==> src/rtl/kbd_pkg.sv <==
// Shared types and constants for the calculator key matrix scanner.
// The keycode is the column index followed by the row within that column's group.
package kbd_pkg;

    localparam int NUM_COLS       = 11;
    localparam int LEFT_COLS      = 6;
    localparam int ROWS_PER_GROUP = 4;
    localparam int KEYCODE_W      = 6;
    localparam int COL_W          = 4;
    localparam int ROW_W          = 2;

    typedef enum logic [1:0] {
        ST_IDLE,
        ST_DRIVE,
        ST_EVAL
    } scan_state_t;

    typedef enum logic [1:0] {
        SCAN_NONE,
        SCAN_SINGLE,
        SCAN_MULTI
    } scan_class_t;

    function automatic logic [KEYCODE_W-1:0] make_keycode(input logic [COL_W-1:0] col,
                                                          input logic [ROW_W-1:0] row);
        return {col, row};
    endfunction

endpackage

==> src/rtl/kbd_debounce.sv <==
// Debounces classified scan results into single key events and holds the
// most recent event in a one-entry buffer for the calculator core.
module kbd_debounce
    import kbd_pkg::*;
#(
    parameter int DEBOUNCE_SCANS = 4,
    parameter int RELEASE_SCANS  = 4
) (
    input  logic                 clk_in,
    input  logic                 reset_in,
    input  logic                 scan_eval,
    input  scan_class_t          scan_class,
    input  logic [KEYCODE_W-1:0] scan_code,
    input  logic                 key_ack_in,
    output logic                 key_valid_o,
    output logic [KEYCODE_W-1:0] key_code_o,
    output logic                 key_down_o,
    output logic                 key_lost_o
);

    localparam int MATCH_W = $clog2(DEBOUNCE_SCANS + 1);
    localparam int EMPTY_W = $clog2(RELEASE_SCANS + 1);

    logic [MATCH_W-1:0]   match_q, match_d;
    logic [EMPTY_W-1:0]   empty_q, empty_d;
    logic [KEYCODE_W-1:0] last_code_q, last_code_d;
    logic                 down_q, down_d;
    logic                 valid_q, valid_d;
    logic [KEYCODE_W-1:0] code_q, code_d;
    logic                 lost_q, lost_d;
    logic                 key_event;

    always_comb begin
        match_d     = match_q;
        empty_d     = empty_q;
        last_code_d = last_code_q;
        down_d      = down_q;
        key_event   = 1'b0;

        if (scan_eval) begin
            if (!down_q) begin
                if (scan_class == SCAN_SINGLE) begin
                    if (scan_code == last_code_q && match_q != '0) begin
                        if (match_q != MATCH_W'(DEBOUNCE_SCANS)) begin
                            match_d = match_q + 1'b1;
                        end
                    end else begin
                        match_d = MATCH_W'(1);
                    end
                    last_code_d = scan_code;
                    if (match_d == MATCH_W'(DEBOUNCE_SCANS)) begin
                        down_d    = 1'b1;
                        key_event = 1'b1;
                    end
                end else begin
                    match_d = '0;
                end
            end else begin
                // Any key activity while held restarts the release count.
                if (scan_class == SCAN_NONE) begin
                    if (empty_q == EMPTY_W'(RELEASE_SCANS - 1)) begin
                        down_d  = 1'b0;
                        empty_d = '0;
                        match_d = '0;
                    end else begin
                        empty_d = empty_q + 1'b1;
                    end
                end else begin
                    empty_d = '0;
                end
            end
        end
    end

    // An acknowledge in the same cycle as a new event frees the slot for it.
    always_comb begin
        valid_d = valid_q;
        code_d  = code_q;
        lost_d  = 1'b0;

        if (key_event) begin
            if (!valid_q || key_ack_in) begin
                valid_d = 1'b1;
                code_d  = scan_code;
            end else begin
                lost_d = 1'b1;
            end
        end else if (key_ack_in && valid_q) begin
            valid_d = 1'b0;
        end
    end

    always_ff @(posedge clk_in) begin
        if (reset_in) begin
            match_q     <= '0;
            empty_q     <= '0;
            last_code_q <= '0;
            down_q      <= 1'b0;
            valid_q     <= 1'b0;
            code_q      <= '0;
            lost_q      <= 1'b0;
        end else begin
            match_q     <= match_d;
            empty_q     <= empty_d;
            last_code_q <= last_code_d;
            down_q      <= down_d;
            valid_q     <= valid_d;
            code_q      <= code_d;
            lost_q      <= lost_d;
        end
    end

    assign key_valid_o = valid_q;
    assign key_code_o  = code_q;
    assign key_down_o  = down_q;
    assign key_lost_o  = lost_q;

endmodule

==> src/rtl/key_matrix_scanner.sv <==
// Column sequencer for the calculator key matrix: drives one column at a time,
// samples its row group after settling, and hands each full scan to the debouncer.
//
//   state    | meaning
//   ---------+-----------------------------------------------------------
//   ST_IDLE  | no column driven, waiting for enable_in
//   ST_DRIVE | column col_q pulled low, settle counter running
//   ST_EVAL  | one cycle, all columns released, scan result classified
module key_matrix_scanner
    import kbd_pkg::*;
#(
    parameter int SETTLE_CYCLES  = 64,
    parameter int DEBOUNCE_SCANS = 4,
    parameter int RELEASE_SCANS  = 4
) (
    input  logic                 clk_in,
    input  logic                 reset_in,
    input  logic                 enable_in,
    output logic [NUM_COLS-1:0]  col_drv_o,
    input  logic [7:0]           rows_in,
    output logic                 key_valid_o,
    output logic [KEYCODE_W-1:0] key_code_o,
    input  logic                 key_ack_in,
    output logic                 key_down_o,
    output logic                 key_lost_o
);

    localparam int CNT_W = $clog2(SETTLE_CYCLES);

    scan_state_t          state_q, state_d;
    logic [COL_W-1:0]     col_q, col_d;
    logic [CNT_W-1:0]     settle_q, settle_d;
    logic [1:0]           hits_q, hits_d;
    logic [KEYCODE_W-1:0] hit_code_q, hit_code_d;

    logic [ROWS_PER_GROUP-1:0] group_low;
    logic [2:0]                low_cnt;
    logic [2:0]                hits_sum;
    logic [ROW_W-1:0]          low_row;
    logic                      settle_done;
    logic [NUM_COLS-1:0]       col_drv;
    scan_class_t               scan_class;

    assign settle_done = (settle_q == CNT_W'(SETTLE_CYCLES - 1));

    always_comb begin
        group_low = (col_q < COL_W'(LEFT_COLS)) ? ~rows_in[3:0] : ~rows_in[7:4];
        low_cnt   = 3'(group_low[0]) + 3'(group_low[1]) + 3'(group_low[2]) + 3'(group_low[3]);
        hits_sum  = {1'b0, hits_q} + low_cnt;
        low_row   = '0;
        for (int r = ROWS_PER_GROUP - 1; r >= 0; r--) begin
            if (group_low[r]) begin
                low_row = ROW_W'(r);
            end
        end
    end

    // hits_q saturates at 2: only "none", "exactly one" and "more" matter.
    always_comb begin
        state_d    = state_q;
        col_d      = col_q;
        settle_d   = settle_q;
        hits_d     = hits_q;
        hit_code_d = hit_code_q;
        col_drv    = '0;

        case (state_q)
            ST_IDLE: begin
                if (enable_in) begin
                    state_d  = ST_DRIVE;
                    col_d    = '0;
                    settle_d = '0;
                end
            end
            ST_DRIVE: begin
                col_drv[col_q] = 1'b1;
                if (settle_done) begin
                    settle_d = '0;
                    hits_d   = (hits_sum >= 3'd2) ? 2'd2 : hits_sum[1:0];
                    if (low_cnt == 3'd1) begin
                        hit_code_d = make_keycode(col_q, low_row);
                    end
                    if (col_q == COL_W'(NUM_COLS - 1)) begin
                        state_d = ST_EVAL;
                    end else begin
                        col_d = col_q + 1'b1;
                    end
                end else begin
                    settle_d = settle_q + 1'b1;
                end
            end
            ST_EVAL: begin
                hits_d     = '0;
                hit_code_d = '0;
                col_d      = '0;
                settle_d   = '0;
                state_d    = enable_in ? ST_DRIVE : ST_IDLE;
            end
            default: begin
                state_d = ST_IDLE;
            end
        endcase
    end

    always_ff @(posedge clk_in) begin
        if (reset_in) begin
            state_q    <= ST_IDLE;
            col_q      <= '0;
            settle_q   <= '0;
            hits_q     <= '0;
            hit_code_q <= '0;
        end else begin
            state_q    <= state_d;
            col_q      <= col_d;
            settle_q   <= settle_d;
            hits_q     <= hits_d;
            hit_code_q <= hit_code_d;
        end
    end

    always_comb begin
        case (hits_q)
            2'd0:    scan_class = SCAN_NONE;
            2'd1:    scan_class = SCAN_SINGLE;
            default: scan_class = SCAN_MULTI;
        endcase
    end

    assign col_drv_o = col_drv;

    kbd_debounce #(
        .DEBOUNCE_SCANS(DEBOUNCE_SCANS),
        .RELEASE_SCANS (RELEASE_SCANS)
    ) u_debounce (
        .clk_in     (clk_in),
        .reset_in   (reset_in),
        .scan_eval  (state_q == ST_EVAL),
        .scan_class (scan_class),
        .scan_code  (hit_code_q),
        .key_ack_in (key_ack_in),
        .key_valid_o(key_valid_o),
        .key_code_o (key_code_o),
        .key_down_o (key_down_o),
        .key_lost_o (key_lost_o)
    );

endmodule

==> config.mk <==
export PLATFORM = asap7
export DESIGN_NAME = key_matrix_scanner
export DESIGN_NICKNAME = d
export VERILOG_FILES = /design/src/rtl/kbd_pkg.sv /design/src/rtl/kbd_debounce.sv /design/src/rtl/key_matrix_scanner.sv
export SDC_FILE = /design/constraint.sdc
export NUM_CORES = 1
export LEC_CHECK = 0
export BUFFER_PORTS_ARGS = -buffer_cell BUFx3_ASAP7_75t_R
export CELL_PAD_IN_SITES_DETAIL_PLACEMENT = 2
export CELL_PAD_IN_SITES_GLOBAL_PLACEMENT = 2
export CORE_MARGIN = 1.2
export CORE_UTILIZATION = 35
export CORNER = WC
export CTS_CLUSTER_DIAMETER = 30
export DETAILED_ROUTE_END_ITERATION = 10
export HOLD_SLACK_MARGIN = 8.0
export PLACE_DENSITY = 0.75
export SLEW_MARGIN = 30
export SYNTH_ARGS = -nofsm -noshare
export SYNTH_HDL_FRONTEND = slang
export SYNTH_SLANG_ARGS = --single-unit
export TNS_END_PERCENT = 100
==> constraint.sdc <==
# times in ps, capacitances in fF
create_clock -name clk_in -period 570 [get_ports clk_in]
set_input_delay 114 -clock clk_in [delete_from_list [all_inputs] [get_ports clk_in]]
set_output_delay 114 -clock clk_in [all_outputs]
set_load 0.5 [all_outputs]
==> results of run 1 <==
## logic make-up (layout without fill, tap and decap cells)
family                   count (synthesis)  count (layout)  share of synthesized area (%)
flip-flops                              41              41                           33.0
XOR/XNOR                                 8               8                           3.55
AND/OR/NAND/NOR                         98              98                           27.0
AO/OA/AOI/OAI                           74              74                           24.8
adder cells (fa/ha/maj)                  2               2                          0.927
buffers and inverters                   60              80                           10.8
## placed cells by master, fill, tap and decap left out, types with 5 or more instances in the layout
| cell | Yosys | final |
|---|---|---|
| OA211x2 | 14 | 14 |
| AND4x1 | 12 | 12 |
| BUFx2 | 9 | 11 |
| OR3x1 | 9 | 9 |
| DFFHQNx1 | 41 | 41 |
| INVx1 | 34 | 34 |
| AND2x2 | 9 | 9 |
| OA21x2 | 10 | 10 |
| AND5x1 | 5 | 5 |
| AOI211x1 | 12 | 12 |
| AO21x1 | 13 | 13 |
| AOI21x1 | 10 | 10 |
| OAI21x1 | 8 | 8 |
| NAND2x1 | 18 | 18 |
| AND3x1 | 18 | 18 |
| BUFx3 | 8 | 31 |
| NOR2x1 | 8 | 8 |
| XNOR2x2 | 7 | 7 |
## path summary, 6_finish.rpt
path                                            start                    end  slack, ps  cells past startpoint
worst max-delay path                         col_q[3]           col_drv_o[7]         38                      5
worst min register to register  u_debounce.empty_q[2]  u_debounce.empty_q[2]         79                      1
worst max register to register               col_q[3]          hit_code_q[1]         55                      7
worst min-delay path                        enable_in             state_q[0]         58                      2
## routing by layer
| metal | vias up | global-route usage (%) | share of wire [%] |
|---|---|---|---|
| M5 | 0 | 1.39 | 2.2 |
| M2 | 1387 | 12.6 | 44 |
| M7 | - | 0 | 0 |
| M1 | 1024 | - | - |
| M6 | 0 | 0 | 0 |
| M4 | 17 | 1.99 | 4.4 |
| M3 | 58 | 11.3 | 49 |
## cell usage after synthesis, drive strengths merged (2+ instances only)
master | n | share of area [%]
DFFHQN | 41 | 33
INV | 35 | 4.3
BUF | 25 | 6.4
AND3 | 19 | 4.9
NAND2 | 18 | 4.4
AO21 | 14 | 3.4
OA211 | 14 | 4.5
AND4 | 13 | 3.7
AOI211 | 12 | 5.8
OR3 | 11 | 2.7
AND2 | 10 | 2.6
AOI21 | 10 | 3.2
OA21 | 10 | 2.8
NOR2 | 8 | 1.9
OAI21 | 8 | 2.6
XNOR2 | 7 | 3.1
AND5 | 6 | 2.4
OR2 | 5 | 1.3
OR4 | 4 | 1.1
AO32 | 2 | 0.64
OR5 | 2 | 0.64
## area by class of cell
type,instances,area (um2),share of cell area (%)
Clock inverter,2,0.394,0.981
Sequential cell,41,12.0,29.8
Timing Repair Buffer,37,3.15,7.85
Multi-Input combinational cell,182,20.3,50.7
Tap cell,74,2.16,5.38
Clock buffer,6,0.569,1.42
Inverter,35,1.56,3.89
## sequential cells by signal (all words and copies together) (netlist names)
name	count
hits_q	2
u_debounce.key_down_o	1
col_q	4
u_debounce.key_lost_o	1
u_debounce.empty_q	3
u_debounce.key_code_o	6
u_debounce.key_valid_o	1
u_debounce.match_q	3
state_q	2
settle_q	6
u_debounce.last_code_q	6
hit_code_q	6
## metrics by stage
step	total power [uW]	cell area (um2)	worst slack [ps]	utilization [%]
2_1_floorplan	82.8	36.2	10.8	-
3_3_place_gp	85.6	39.1	49.4	38.7
3_5_place_dp	85.7	39.1	44.8	38.7
4_1_cts	123	40.1	2.07	39.7
5_1_grt	126	40.1	15.0	39.8
6_report	122	40.1	37.6	39.8
## report_power, final
group          total (uW)  internal, uW  switching [uW]
Clock                39.0          14.7            24.3
Combinational        15.2          6.25            8.56
Sequential           67.7          67.2           0.419
## worst max-delay path, stage by stage, from the launching register on
cell	delay [ps]
DFFHQNx1	113
BUFx2	64
INVx1	35
OR5x1	79
INVx1	20
BUFx3	26
## timing repair
item,CTS,global route
setup buffers,0,1
hold buffers,0,0
gates resized for setup,0,0
endpoints found under the setup margin,0,4
endpoints found under the hold margin,0,0
==> metrics.md, run 1 <==
| Metric | Value |
|---|---|
| Critical Path Sink Type | `primary output` |
| Synthesized area | `between 30 and 40 um2` |
| Detailed-route DRC error count | `0` |
| TritonCTS Buffers | `5` |
| Min Hold Slack | `about 58 ps` |
| Vias | `2,486` |
| Global-route wire length before repair | `roughly 1.2 mm` |
| H-tree depth | `2` |
| Syn_nets | `296` |
| Part of the cycle the worst path needs | `93.4%` |
| Number of diodes | `0` |
| Top Ports | `32` |
| Worst Hold Class | `input pin to flop` |
| Post-Layout Cell Count | `between 300 and 400` |
| Crit path max fanout | `10` |
| NumNets Final | `315` |
| Routed wl M4 | `32 um` |
| Final Hold Fails | `0` |
| Row count | `37` |
| Dominant synthesized flop cell | `DFFHQNx1` |
| Max-slew headroom | `46.4%` |
| Clock Latency Late Sink | `84 ps` |
| Share of cells above drive strength 1 | `33.7%` |
| Critical path required time | `456 ps` |
| Count of final setup violators | `0` |
| Mean area per synthesized cell | `0.128 um2` |
| Pwr Density | `between 3000 and 4000 nW/um2` |
| Seq/Total Area, Yosys | `33.0%` |
| CTS tree | `done` |
| Core area | `101 um2` |
| Worst-path clk slew | `67 ps` |
| Grt total ovfl | `0` |
| Vias in the first global route | `approximately 2,500` |
| Post-layout minimum cycle time | `532 ps` |
| Max cap viols | `0` |
| Die area | `approximately 160 um2` |
| Fmax | `around 1900 MHz` |
| WL M2 | `between 300 and 400 um` |
| Placed cell count | `368` |
| Worst Setup Start Kind | `flop` |
| DR WL M3 | `357 um` |
| Synth unique cells | `43` |
| Final Wtd Congestion | `about 0.5` |
| Lkg Pwr | `0.532 uW` |
| Critical path class | `flop to primary output` |
| Largest net degree at the start of global routing | `22` |
| DR iter-0 viols | `41` |
| Syn. warnings | `1` |
| Run status | `finished, final reports clean` |
| Critical Path AT | `418 ps` |
| Slew @ Worst Pin | `171 ps` |
| WL/cell | `around 1.9 um` |
| Mapped Cells | `283` |
| Clk root buf | `BUFx2` |
| Detailed Routing Iterations Pass 1 | `3` |
| Antenna viol nets, final | `0` |
| HPWL Detailed | `546 um` |
| Flops & latches, synth | `41` |
| Routed vias/inst | `6.59` |
| Setup Skew | `10.3 ps` |
| Die height | `around 13 um` |
| GRT Resource Usage Total | `under 10%` |
| Clock Sinks | `41` |
| Port bufs | `31` |
| Initial core utilization | `between 30% and 40%` |
| Filler cells | `630` |
| Peak VDD IR | `1.05 mV` |
| Routed WL | `722 um` |
| Area growth syn-to-layout | `10.9%` |
| Asr flop ratio synth | `0%` |
| RSZ-0062 raised after global routing | `false` |
| Setup Total Neg Slack | `0 ps` |
| Pins Over Slew Limit | `0` |
| Die X | `~13 um` |
| Worst-case clock buffer depth | `2` |
No activity file was read; power rests on OpenSTA's default activity.
==> run 2, diff against run 1 <==
--- a/config.mk
+++ b/config.mk
@@ -8,14 +8,14 @@
 export BUFFER_PORTS_ARGS = -buffer_cell BUFx3_ASAP7_75t_R
 export CELL_PAD_IN_SITES_DETAIL_PLACEMENT = 2
 export CELL_PAD_IN_SITES_GLOBAL_PLACEMENT = 2
-export CORE_MARGIN = 1.2
+export CORE_MARGIN = 2
 export CORE_UTILIZATION = 35
 export CORNER = WC
 export CTS_CLUSTER_DIAMETER = 30
 export DETAILED_ROUTE_END_ITERATION = 10
 export HOLD_SLACK_MARGIN = 8.0
 export PLACE_DENSITY = 0.75
-export SLEW_MARGIN = 30
+export SLEW_MARGIN = 20
 export SYNTH_ARGS = -nofsm -noshare
 export SYNTH_HDL_FRONTEND = slang
 export SYNTH_SLANG_ARGS = --single-unit
==> metrics.md, run 2 (synthesis results as in run 1) <==
| Metric | Value |
|---|---|
| Run status | `finished, final reports clean` |
| Filler cells | `626 (-0.63%)` |
| Worst-path clk slew | `67 ps (about the same)` |
| Count of final setup violators | `0 (unchanged)` |
| Clk root buf | `BUFx2` |
| Initial core utilization | `35.9% (unchanged)` |
| Critical path required time | `456 ps (about the same)` |
| CTS tree | `done` |
| Top Ports | `32 (unchanged)` |
| Worst setup path start | `col_q[3]` |
| R2R Path End | `hit_code_q[1]` |
| Routed WL | `752 um (+4.2%)` |
| Port bufs | `31 (unchanged)` |
| Clock Latency Late Sink | `83 ps (about the same)` |
| Routed vias/inst | `6.64 (+0.64%)` |
| Commonest non-fill, non-tap cell in the layout | `DFFHQNx1` |
| Critical path endpoint | `col_drv_o[7]` |
| RSZ-0062 raised after global routing | `false` |
| Worst Setup Start Kind | `flop` |
| Worst slack at placement | `40.9 ps (-3.87 ps)` |
| Number of diodes | `0 (unchanged)` |
| FF-to-FF setup slack | `49 ps (-6 ps)` |
| Part of the cycle the worst path needs | `94.2% (+0.82 points)` |
| Die X | `14.2 um (+13%)` |
| Critical path class | `flop to primary output` |
| # resized after CTS | `0 (unchanged)` |
| Final WS setup | `33.0 ps (-4.65 ps)` |
| Core area | `101 um2 (unchanged)` |
| Setup Total Neg Slack | `0 ps (unchanged)` |
| Critical Path AT | `423 ps (+5 ps)` |
| Slew @ Worst Pin | `175 ps (+3.66 ps)` |
| Max-slew headroom | `45.3% (-1.1 points)` |
| Most frequent cells in the layout | `41 x DFFHQNx1, 34 x INVx1, 31 x BUFx3` |
| Final Hold Fails | `0 (unchanged)` |
| HP Start | `key_ack_in` |
| Row count | `37 (unchanged)` |
| HPWL Detailed | `577 um (+5.7%)` |
| Family with the most delay on the worst path | `buffers and inverters` |
| Crit path max fanout | `10 (unchanged)` |
| Area growth syn-to-layout | `9.95%` |
| Worst-case clock buffer depth | `2 (unchanged)` |
| Die area | `201 um2 (+27%)` |
| Detailed Routing Iterations Pass 1 | `3 (unchanged)` |
| Largest stage delay, worst path | `115 ps (+2 ps)` |
| Post-layout minimum cycle time | `537 ps (+4.65 ps)` |
| Overall power | `117 uW (-4.0%)` |
| Lkg Pwr | `0.529 uW (-0.56%)` |
| FF-to-FF path depth | `7 (unchanged)` |
| Antenna viol nets, final | `0 (unchanged)` |
| Die height | `14.2 um (+13%)` |
| H-tree depth | `2 (unchanged)` |
| Global-route wire length before repair | `1.24 mm (+3.0%)` |
| Fmax | `1860 MHz (-0.87%)` |
| Slowest CP cell | `DFFHQNx1` |
| Final Wtd Congestion | `0.530 (+3.4%)` |
| Share of cells above drive strength 1 | `33.7% (unchanged)` |
| NumNets Final | `315 (unchanged)` |
| Critical path cell sequence | `BUFx2, INVx1, OR5x1, INVx1, BUFx3` |
| Worst Hold Class | `input pin to flop` |
| Detailed-route DRC error count | `0 (unchanged)` |
| Vias in the first global route | `2,541 (+1.8%)` |
| CP Depth | `5 (unchanged)` |
| Reg-to-Reg Start | `col_q[3]` |
| Max cap viols | `0 (unchanged)` |
| Pins Over Slew Limit | `0 (unchanged)` |
| Critical Path Sink Type | `primary output` |
| Clock Sinks | `41 (unchanged)` |
| Largest net degree at the start of global routing | `22 (unchanged)` |
| WL/cell | `1.99 um (+4.2%)` |
| Cell mode on critical path | `INVx1` |
| GRT Resource Usage Total | `4.67% (-0.95 points)` |
| Min Hold Slack | `60.0 ps (+1.59 ps)` |
| Peak VDD IR | `1.00 mV (-4.8%)` |
| Grt total ovfl | `0 (unchanged)` |
| Vias | `2,502 (+0.64%)` |
| Pwr Density | `2940 nW/um2 (-3.2%)` |
| TritonCTS Buffers | `5 (unchanged)` |
| Setup Skew | `8.33 ps (-1.94 ps)` |
| Critical path buffers and inverters | `4 (unchanged)` |
| DR iter-0 viols | `70 (+71%)` |
-- run 2: report_power, final --
part           internal [uW]  switching (uW)
clock                   9.51            24.6
combinational           6.25            8.59
sequential              67.2           0.428
total                   82.9            33.6
-- run 2: per-layer routing --
| layer | share of wire (%) | routed length (um) | track usage (%) | up-vias |
|---|---|---|---|---|
| M4 | 7.8 | 59 | 2.15 | 19 |
| M3 | 49 | 369 | 9.82 | 71 |
| M2 | 41 | 305 | 9.62 | 1388 |
| M5 | 2.4 | 18 | 1.00 | 0 |
| M6 | 0 | 0 | 0 | 0 |
| M7 | 0 | 0 | 0 | - |
| M1 | - | - | - | 1024 |
-- run 2: worst min-delay path, delay by kind of cell --
family	cells	cell delay [ps]
buffers and inverters	2	28
AND/OR/NAND/NOR	1	34
-- run 2: how the worst min path moves through the flow --
stage	endpoint	slack, ps	depth (start not counted)
6_report	u_debounce.key_lost_o	60	3
5_1_grt	u_debounce.key_lost_o	47	3
4_1_cts	u_debounce.key_lost_o	56	3
3_5_place_dp	u_debounce.empty_q[2]	81	1
3_3_place_gp	u_debounce.empty_q[2]	81	1
2_1_floorplan	u_debounce.empty_q[2]	76	1
-- run 2: through the flow --
step | instances | utilization (%) | cell area [um2]
after floorplan | 283 | - | 36.2
after global placement | 368 | 38.7 | 39.1
after detailed placement | 368 | 38.7 | 39.1
after CTS | 376 | 39.4 | 39.7
after global routing | 377 | 39.4 | 39.8
final | 377 | 39.4 | 39.8
-- run 2: final cells by class --
cell class / count / area, um2 / share of cell area, %
clock buffer: 5 / 0.365 / 0.916
clock inverter: 3 / 0.262 / 0.660
inverter: 35 / 1.56 / 3.92
multi-input combinational: 182 / 20.3 / 51.1
sequential: 41 / 12.0 / 30.0
tap: 74 / 2.16 / 5.42
timing repair buffer: 37 / 3.15 / 7.91
-- run 2: what timing repair did --
action	4_1_cts	5_1_grt
setup buffers	0	1
hold buffers	0	0
setup endpoints to repair	0	4
